`src/rtl/bcd_scan_counter.sv`:
```
// N-digit BCD event counter with a time-multiplexed, one-hot digit scan for a 7-segment driver.
// Count updates one cycle after inc/clr; bcd_out is combinational from registered state.
module bcd_scan_counter #(
  parameter int N_DIGITS = 4,
  parameter int SCAN_DIV = 1000,
  parameter bit BLANK_LZ = 1'b1
) (
  input  logic                  clk,
  input  logic                  rst_n,
  input  logic                  inc,
  input  logic                  clr,
  output logic [4*N_DIGITS-1:0] count_bcd,
  output logic                  carry_out,
  output logic [3:0]            bcd_out,
  output logic [N_DIGITS-1:0]   digit_sel
);

  localparam int PW = (SCAN_DIV > 1) ? $clog2(SCAN_DIV) : 1;
  localparam int IW = (N_DIGITS > 1) ? $clog2(N_DIGITS) : 1;

  logic [4*N_DIGITS-1:0] count_q, count_d;
  logic                  carry_q, carry_d;
  logic [PW-1:0]         presc_q;
  logic [IW-1:0]         idx_q;
  logic [N_DIGITS-1:0]   sel_q;
  logic                  cy;

  always_comb begin
    count_d = count_q;
    carry_d = 1'b0;
    cy      = 1'b0;
    if (clr) begin
      count_d = '0;
    end else if (inc) begin
      cy = 1'b1;
      // Ripple the decimal carry from the least significant digit upward.
      for (int k = 0; k < N_DIGITS; k++) begin
        if (cy) begin
          if (count_q[4*k +: 4] == 4'd9) begin
            count_d[4*k +: 4] = 4'd0;
          end else begin
            count_d[4*k +: 4] = count_q[4*k +: 4] + 4'd1;
            cy = 1'b0;
          end
        end
      end
      carry_d = cy;
    end
  end

  always_ff @(posedge clk or negedge rst_n) begin
    if (!rst_n) begin
      count_q <= '0;
      carry_q <= 1'b0;
      presc_q <= '0;
      idx_q   <= '0;
      sel_q   <= {{(N_DIGITS-1){1'b0}}, 1'b1};
    end else begin
      count_q <= count_d;
      carry_q <= carry_d;
      if (presc_q == PW'(SCAN_DIV - 1)) begin
        presc_q <= '0;
        idx_q   <= (idx_q == IW'(N_DIGITS - 1)) ? '0 : idx_q + IW'(1);
        sel_q   <= {sel_q[N_DIGITS-2:0], sel_q[N_DIGITS-1]};
      end else begin
        presc_q <= presc_q + PW'(1);
      end
    end
  end

  logic [N_DIGITS-1:0] blank;
  logic                hz;
  logic [3:0]          dig;
  logic                blk;

  // A digit is blank when it and every more significant digit are zero; digit 0 always shows.
  always_comb begin
    blank = '0;
    hz    = 1'b1;
    for (int k = N_DIGITS - 1; k > 0; k--) begin
      hz       = hz & (count_q[4*k +: 4] == 4'd0);
      blank[k] = hz;
    end
  end

  always_comb begin
    dig = 4'd0;
    blk = 1'b0;
    for (int k = 0; k < N_DIGITS; k++) begin
      if (idx_q == IW'(k)) begin
        dig = count_q[4*k +: 4];
        blk = blank[k];
      end
    end
  end

  assign bcd_out   = (BLANK_LZ && blk) ? 4'hF : dig;
  assign count_bcd = count_q;
  assign carry_out = carry_q;
  assign digit_sel = sel_q;

endmodule

```
`config.mk`:
```
export PLATFORM = ihp-sg13g2
export DESIGN_NAME = bcd_scan_counter
export DESIGN_NICKNAME = d
export VERILOG_FILES = /design/src/rtl/bcd_scan_counter.sv
export SDC_FILE = /design/constraint.sdc
export NUM_CORES = 1
export LEC_CHECK = 0
export ABC_AREA = 1
export BUFFER_PORTS_ARGS = -buffer_cell sg13g2_buf_2
export CORE_MARGIN = 25
export CORE_UTILIZATION = 61
export DETAILED_ROUTE_END_ITERATION = 10
export GPL_TIMING_DRIVEN = 0
export PLACE_DENSITY = 0.95
export SETUP_SLACK_MARGIN = 0.05
export SKIP_CTS_REPAIR_TIMING = 1
export SLEW_MARGIN = 0
export SYNTH_ARGS = -nofsm -noshare
export SYNTH_HDL_FRONTEND = slang
export SYNTH_SLANG_ARGS = --single-unit
```
`constraint.sdc`:
```
create_clock -name clk -period 2.3 [get_ports clk]
set_input_delay 0.23 -clock clk [delete_from_list [all_inputs] [get_ports clk]]
set_output_delay 0.23 -clock clk [all_outputs]
set_load 0.005 [all_outputs]
```
==> results.yml, run 1 <==
run_status:
  status: "completed"
grt:
  grt.metal2_usage: 0.149
  use_metal3: 0.0888
  grt_busiest_layer: "Metal2"
  grt_pass1_wl_mm: 9.27
  use_metal4: 0
  antenna_found_initial: 0
  grt_pass1_vias: 1523
  overflow: 0
  track_usage: 0.0578
  grt_start_max_net_pins: 9
drt:
  antenna_left: 0
  first_iter_violations: 111
  wl_metal2_mm: 3.17
  dr.pass1.iters: 4
  wl_metal3_mm: 2.41
  vias: 1580
  drt-total-wl_mm: 5.74
  wl_per_cell_um: 22.0
  wl_metal4_um: 156
  drc: 0
  vias_per_cell: 6.05
sta:
  finClkSkew_ns: 0.00278
  final.period_utilization: 0.588
  setup_viol: 0
  worst_slew_pin_slew_ns: 0.231
  drv_fanout: 0
  rsz0062_at_grt: "no"
  fmax_mhz: 739
  slew_viol_final: 0
  hold_viol_final: 0
  fin_setup_tns_ns: 0
  post-route-min-period_ns: 1.35
  max-slew-margin-rel: 0.908
yosys:
  syn_avg_cell_area_sq_um: 15.1
  synth_fp_nets: 213
  synthesis.area_sq_um: 3150
  synthCells: 209
  synth_top_area_frac: 0.513
  ys_seq_elements: 33
  ys_warn_count: 1
  ys_types: 26
  ys_seq_area_frac: 0.513
  synth_top_area_cell: "dfrbpq_1"
  yosys-top-cells-area: "dfrbpq_1, nand2_1, nand3_1"
run:
  maxCapViolations: 0
floorplanning:
  tap_cells: 0
  io_pins: 29
  fp.dieH_um: 122
  core.rowCount: 18
  initial_utilization: 0.652
  die-area_sq_um: 14900
  core_area_sq_um: 4830
  die_w_um: 122
pwr:
  vdd_ir_drop_max_uv: 2910
  power_leakage_nw: 94.1
  power.density_nw_per_um2: 310
cells_and_area:
  fin_util: 0.752
  fillers: 217
  instances_no_fill: 261
  synthToLayoutAreaGrowth_pct: 15.3
  layout_common_cells: "nand2_1, dfrbpq_1, inv_1"
  drive_gt1_frac: 0.195
  fin_nets: 260
  diodes: 0
clocking:
  clkSinkCount: 33
  path_clk_slew_ns: 0.04
  cts_buffers: 9
  clk_latency_ns: 0.22
  cts_tree: "built"
  htreeDepth: 3
  cts_buffer_depth: 2
  root_buffer: "buf_4"
setup_path:
  path_max_fanout: 8
  arrival_ns: 1.12
  reg2reg_to: "count_bcd[14]"
  rr_worst_depth: 6
  crit_type: "reg -> out"
  required_ns: 2.07
  r2r-start: "count_bcd[8]"
  startpoint_type: "flip-flop"
  ff2ff_setup_slack_ns: 1.15
  end_kind: "output port"
placed_design:
  dp.cells: 245
  io_buffers: 28
  routabilityCongestion: 0.478
  hpwl_mm: 4.49
worst_hold_path:
  min-delay-start: "inc"
  hold_end: "count_bcd[1]"
  holdCritPathClass: "in -> reg"
  min_path_cells: 3
## critical path: stages, from the launching register on
cell and delay (ns):
dfrbpq_1 0.26, nand2_1 0.11, inv_1 0.10, a21o_1 0.10, nand3_1 0.16, nand4_1 0.08, buf_2 0.09
## synthesized netlist by cell type (all sizes together)
cell type,number
nor3,11
nand3b,3
o21ai,12
a21oi,9
nand2,37
nand2b,2
dfrbpq,33
nor4,2
a21o,2
inv,30
mux2,2
and2,1
nand3,19
nor2,23
a22oi,4
nand4,9
and3,2
xor2,2
buf,2
xnor2,4
## per-layer routing
layer   vias to the layer above  part of all wire
Metal1                      830                 -
Metal2                      716              0.55
Metal3                       34              0.42
Metal4                        0             0.027
Metal5                        -                 0
## flip-flops by register name, summed over array words and instances (netlist names)
name       flops
carry_out      1
count_bcd     16
digit_sel      4
idx_q          2
presc_q       10
## cells by family (layout without fill, tap and decap cells)
| family | Yosys count | after routing | synth area share |
|---|---|---|---|
| compound gates | 27 | 27 | 0.0823 |
| simple gates | 109 | 109 | 0.303 |
| buf+inv | 32 | 84 | 0.0628 |
| mux | 2 | 2 | 0.0115 |
| xor+xnor | 6 | 6 | 0.0276 |
| flops | 33 | 33 | 0.513 |
## report_power, final
part	total (W)	internal, W	switching, W
sequential	0.000789	0.000779	0.0000100
clock	0.000290	0.000152	0.000138
combinational	0.0000478	0.0000193	0.0000284
total	0.00113	0.000950	0.000176
## per-stage QoR
stage | hold WS [ns] | setup WS, ns | area [sq um] | total power [W]
final | 0.207 | 0.947 | 3630 | 0.00113
after floorplan | 0.259 | 1.37 | 3150 | 0.000817
after CTS | 0.194 | 0.946 | 3630 | 0.00114
after global placement | 0.276 | 1.22 | 3410 | 0.000841
after global routing | 0.200 | 0.839 | 3630 | 0.00116
after detailed placement | 0.280 | 1.18 | 3460 | 0.000845
## how the worst max path moves through the flow
stage,from,endpoint,slack (ns),depth (start not counted)
detailed placement,presc_q[0],digit_sel[2],1.18,6
floorplan,count_bcd[0],count_bcd[11],1.37,6
global route,idx_q[1],bcd_out[0],0.84,6
global placement,count_bcd[8],count_bcd[13],1.22,6
finish,idx_q[1],bcd_out[0],0.95,6
CTS,idx_q[1],bcd_out[0],0.95,6
## layout make-up
| class | count | area, sq um | area share |
|---|---|---|---|
| plain buffers | 2 | 21.8 | 0.00599 |
| clock buffers | 9 | 131 | 0.0360 |
| clock inverters | 7 | 38.1 | 0.0105 |
| inverters | 30 | 176 | 0.0485 |
| multi-input cells | 144 | 1340 | 0.368 |
| flip-flops and latches | 33 | 1620 | 0.445 |
| repair buffers | 36 | 312 | 0.0859 |
(Power assumes the default switching activity.)
==> inputs of run 2 (changes only) <==
- CORE_ASPECT_RATIO: default -> 1.5
- CORE_UTILIZATION: 61 -> 51
- PLACE_DENSITY: 0.95 -> 0.89
- clock period: 2.3 -> 1.2 ns (I/O delays scaled with it)
==> run 2 against run 1 <==
  * Worst setup slack worse by 0.90 ns
  * Die area rose by 12%
  * Clock skew barely moved
  * Global-route usage shrank 0.40 points
  * Cell count increased by 8.8%
  * Hold slack got worse by 0.10 ns
  * First-iteration DRC count grew 37%
  * Combinational power increased by 96%
  * Core utilization shrank 10 points
  * Non-clock buffer count rose by 23
  * Sequential share of layout area down 2.2 points
  * Clock-buffer cell count stayed put
  * Largest cell class unchanged
  * Highest routed layer unchanged
==> results.yml, run 2 (synthesis gave the netlist of run 1 again) <==
drt:
  wl_per_cell_um: 23.4
  dr.pass1.iters: 4
  drt-total-wl_mm: 6.64
  antenna_left: 0
  vias_per_cell: 5.88
  vias: 1671
  first_iter_violations: 152
  drc: 0
floorplanning:
  initial_utilization: 0.526
  core_area_sq_um: 5990
  die_w_um: 114
  io_pins: 29
  die-area_sq_um: 16700
  tap_cells: 0
  core.rowCount: 25
  fp.dieH_um: 146
setup_path:
  slowest_delay_ns: 0.22
  crit_type: "reg -> out"
  cpMostUsedCell: "nand3_1"
  end_kind: "output port"
  r2r-start: "count_bcd[1]"
  crit_family: "simple AND/OR/NAND/NOR gates"
  crit_path_top_delay_cell: "dfrbpq_2"
  path_max_fanout: 5
  path_buf_inv: 1
  startpoint: "idx_q[0]"
  required_ns: 1.08
  arrival_ns: 1.03
  startpoint_type: "flip-flop"
  crit_chain: "nand3_1 > o21ai_1 > nand3_1 > nand4_1 > buf_2"
placed_design:
  io_buffers: 28
  dp.cells: 244
  dp_slack_ns: 0.0404
  routabilityCongestion: 0.501
  hpwl_mm: 4.81
cells_and_area:
  fin_nets: 283
  diodes: 0
  layout_common_cells: "buf_2, nand2_1, buf_1"
  synthToLayoutAreaGrowth_pct: 23.4
  largest_reg_flops: 16
  instances_no_fill: 284
  layout_commonest_cell: "buf_2"
  drive_gt1_frac: 0.296
sta:
  slew_viol_final: 0
  finClkSkew_ns: 0.00320
  rsz0062_at_grt: "yes"
  fmax_mhz: 867
  hold_viol_final: 0
  final.period_utilization: 0.961
  setup_slack_ns: 0.0470
  post-route-min-period_ns: 1.15
  setup_viol: 0
  worst_slew_pin_slew_ns: 0.236
  fin_setup_tns_ns: 0
  hold_slack_ns: 0.106
  drv_fanout: 0
  max-slew-margin-rel: 0.906
clocking:
  path_clk_slew_ns: 0.04
  root_buffer: "buf_4"
  htreeDepth: 3
  cts_tree: "built"
  cts_buffers: 9
  clk_latency_ns: 0.22
  cts_buffer_depth: 2
  clkSinkCount: 33
pwr:
  power_leakage_nw: 150
  sw_frac_of_total: 0.160
  p_int_w: 0.00183
  power.density_nw_per_um2: 560
  p_seq_frac: 0.698
  pwr-share-comb: 0.043
  vdd_ir_drop_max_uv: 7670
  power_switching_w: 0.000348
  pwr-share-clk: 0.259
grt:
  track_usage: 0.0538
  grt_pass1_wl_mm: 9.66
  grt_start_max_net_pins: 9
  grt_pass1_vias: 1546
  antenna_found_initial: 0
  overflow: 0
run:
  maxCapViolations: 0
run_status:
  status: "completed"
worst_hold_path:
  holdCritPathClass: "in -> reg"
  min-delay-start: "clr"
[run 2: changes by cell type in the layout (fill, tap and decap cells not counted), sizes merged]
cell  before  now
buf       47   70
[run 2: metal layers]
layer / global-route usage / vias up / wire length (um)
Metal4: 0.00140 / 0 / 397
Metal2: 0.144 / 735 / 3660
Metal1: - / 867 / -
Metal5: 0 / - / 0
Metal3: 0.0762 / 69 / 2580
[run 2: cell type report]
class / instances / area, sq um
Buffer: 2 / 21.8
Clock buffer: 9 / 131
Clock inverter: 7 / 38.1
Fill cell: 311 / 2100
Inverter: 30 / 194
Multi-Input combinational cell: 144 / 1370
Sequential cell: 33 / 1650
Timing Repair Buffer: 59 / 492
[run 2: worst reg2reg max path: stages, from the launching register on]
cell and delay [ns]:
dfrbpq_2 0.23, inv_4 0.04, nand4_1 0.18, nor2_2 0.11, buf_2 0.12, buf_1 0.08
nand3_1 0.10, nand2_1 0.07, nor2_1 0.05
[run 2: power groups by stage]
stage                     registers [W]  logic (W)  clock network [W]
after CTS                       0.00151  0.0000927           0.000573
after detailed placement        0.00153  0.0000925                  0
final                           0.00152  0.0000937           0.000565
after global placement          0.00153  0.0000848                  0
after floorplan                 0.00152  0.0000411                  0
after global routing            0.00152   0.000104           0.000629
[run 2: final timing paths]
path,end,slack [ns],depth (start not counted)
max in group asynchronous,idx_q[1],0.40,4
hold / removal,carry_out,0.11,2
hold reg to reg,presc_q[0],0.27,1
setup reg to reg,count_bcd[5],0.11,8
setup / recovery,bcd_out[2],0.05,5
min in group asynchronous,presc_q[3],0.24,2
[run 2: stage by stage]
stage	instance area, sq um	utilization	power, W
after global routing	3890	0.650	0.00226
after CTS	3630	0.605	0.00218
after global placement	3410	0.569	0.00161
final	3890	0.650	0.00218
after floorplan	3150	-	0.00157
after detailed placement	3460	0.577	0.00162
==> inputs of run 3 (changes only) <==
- BUFFER_PORTS_ARGS: -buffer_cell sg13g2_buf_2 -> default
- CORE_ASPECT_RATIO: 1.5 -> default
- CORE_UTILIZATION: 51 -> 55
- DONT_BUFFER_PORTS: default -> 1
- PLACE_DENSITY: 0.89 -> 0.88
==> run 3 against run 2 <==
  * Fmax rose by 3.2%
  * First-iteration DRC count fell by 43%
  * Non-clock buffer count decreased by 49
  * Combinational power is 31% lower
  * Flip-flop and latch count did not move
  * Register-to-register slack lost 0.03 ns
  * Critical path type is now reg -> reg
  * Largest power group unchanged
  * Clock skew up 0.0051 ns
  * Critical endpoint is now count_bcd[13]
  * Hold slack worse by 0.097 ns
  * Sequential power about the same
==> results.yml, run 3 (synthesis gave the netlist of run 1 again) <==
run_status:
  status: "completed"
sta:
  hold_viol_final: 0
  drv_fanout: 0
  slew_viol_final: 0
  rsz0062_at_grt: "yes"
  post-route-min-period_ns: 1.12
  hold_slack_ns: 0.00892
  final.period_utilization: 0.931
  fmax_mhz: 895
  setup_slack_ns: 0.0829
  worst_slew_pin_slew_ns: 0.247
  setup_viol: 0
  max-slew-margin-rel: 0.902
  finClkSkew_ns: 0.00829
clocking:
  clk_latency_ns: 0.22
  cts_buffer_depth: 2
  path_clk_slew_ns: 0.04
  root_buffer: "buf_4"
  cts_buffers: 9
  htreeDepth: 3
  clkSinkCount: 33
  cts_tree: "built"
cells_and_area:
  largest_reg_flops: 16
  regArea_sq_um: 1630
  layout_commonest_cell: "nand2_1"
  instances_no_fill: 235
  fillers: 277
  synthToLayoutAreaGrowth_pct: 9.84
  fin_nets: 234
  diodes: 0
  layout_common_cells: "nand2_1, inv_1, dfrbpq_1"
  multi_input_area_sq_um: 1350
  fin_util: 0.644
  drive_gt1_frac: 0.166
floorplanning:
  io_pins: 29
  die-area_sq_um: 15800
  fp.dieH_um: 126
  initial_utilization: 0.586
  die_w_um: 126
  core.rowCount: 19
  tap_cells: 0
  core_area_sq_um: 5380
setup_path:
  required_ns: 1.31
  r2r-start: "count_bcd[11]"
  reg2reg_to: "count_bcd[13]"
  ff2ff_setup_slack_ns: 0.08
  startpoint: "count_bcd[11]"
  rr_worst_depth: 6
  crit_type: "reg -> reg"
  startpoint_type: "flip-flop"
  arrival_ns: 1.22
  end_kind: "flip-flop"
  path_max_fanout: 6
placed_design:
  dp_slack_ns: 0.0690
  dp.cells: 211
  hpwl_mm: 4.07
  routabilityCongestion: 0.486
  io_buffers: 0
drt:
  antenna_left: 0
  vias: 1480
  wl_metal2_mm: 3.08
  drt-total-wl_mm: 5.61
  wl_per_cell_um: 23.9
  vias_per_cell: 6.30
  wl_metal4_um: 154
  drc: 0
  dr.pass1.iters: 4
  first_iter_violations: 86
  wl_metal3_mm: 2.37
grt:
  antenna_found_initial: 0
  overflow: 0
  track_usage: 0.0492
  grt_pass1_wl_mm: 8.62
  grt_pass1_vias: 1377
  grt_start_max_net_pins: 34
run:
  maxCapViolations: 0
pwr:
  finalPower_w: 0.00214
  power_leakage_nw: 134
  vdd_ir_drop_max_uv: 9750
  power.density_nw_per_um2: 618
worst_hold_path:
  holdCritPathClass: "in -> async"
==> run 3: cell count changes in the layout (fill, tap and decap cells not counted), sizes merged <==
cell	change
buf	-52
dlygate4sd3	+3
==> run 3: area by class of cell <==
cell class                      instances  area share
Clock inverter                          7      0.0110
Clock buffer                            9      0.0377
Sequential cell                        33       0.472
Inverter                               30      0.0540
Multi-Input combinational cell        144       0.389
Timing Repair Buffer                   10      0.0299
Buffer                                  2     0.00629
==> run 3: per-layer routing <==
metal | share of wire | up-vias | global-route usage
Metal4 | 0.027 | 2 | 0
Metal3 | 0.42 | 45 | 0.0737
Metal5 | 0.00071 | - | 0
Metal1 | - | 775 | -
Metal2 | 0.55 | 658 | 0.129
==> run 3: metrics by stage <==
stage | TNS (ns) | area, sq um
after floorplan | 0 | 3150
final | 0 | 3460
after global routing | -0.0147 | 3460
after detailed placement | 0 | 3170
after global placement | 0 | 3150
after CTS | 0 | 3330
==> run 3: where the power goes <==
part           internal, W  switching (W)
logic            0.0000286      0.0000363
clock network     0.000292       0.000262
registers          0.00150      0.0000243
total              0.00182       0.000323
==> run 3: worst max-delay path by stage <==
stage / end / slack [ns] / cells past startpoint
finish: count_bcd[13] / 0.08 / 6
global route: bcd_out[2] / -0.01 / 5
CTS: bcd_out[2] / 0.04 / 5
detailed placement: count_bcd[15] / 0.07 / 6
global placement: count_bcd[13] / 0.05 / 6
floorplan: count_bcd[11] / 0.27 / 6
==> run 3: worst max-delay path: stages, from the launching register on <==
cell and delay (ns):
dfrbpq_1 0.26, nand4_1 0.24, nor2_1 0.10, nand3b_1 0.19
buf_1 0.13, nand3_1 0.04, nand2_1 0.05
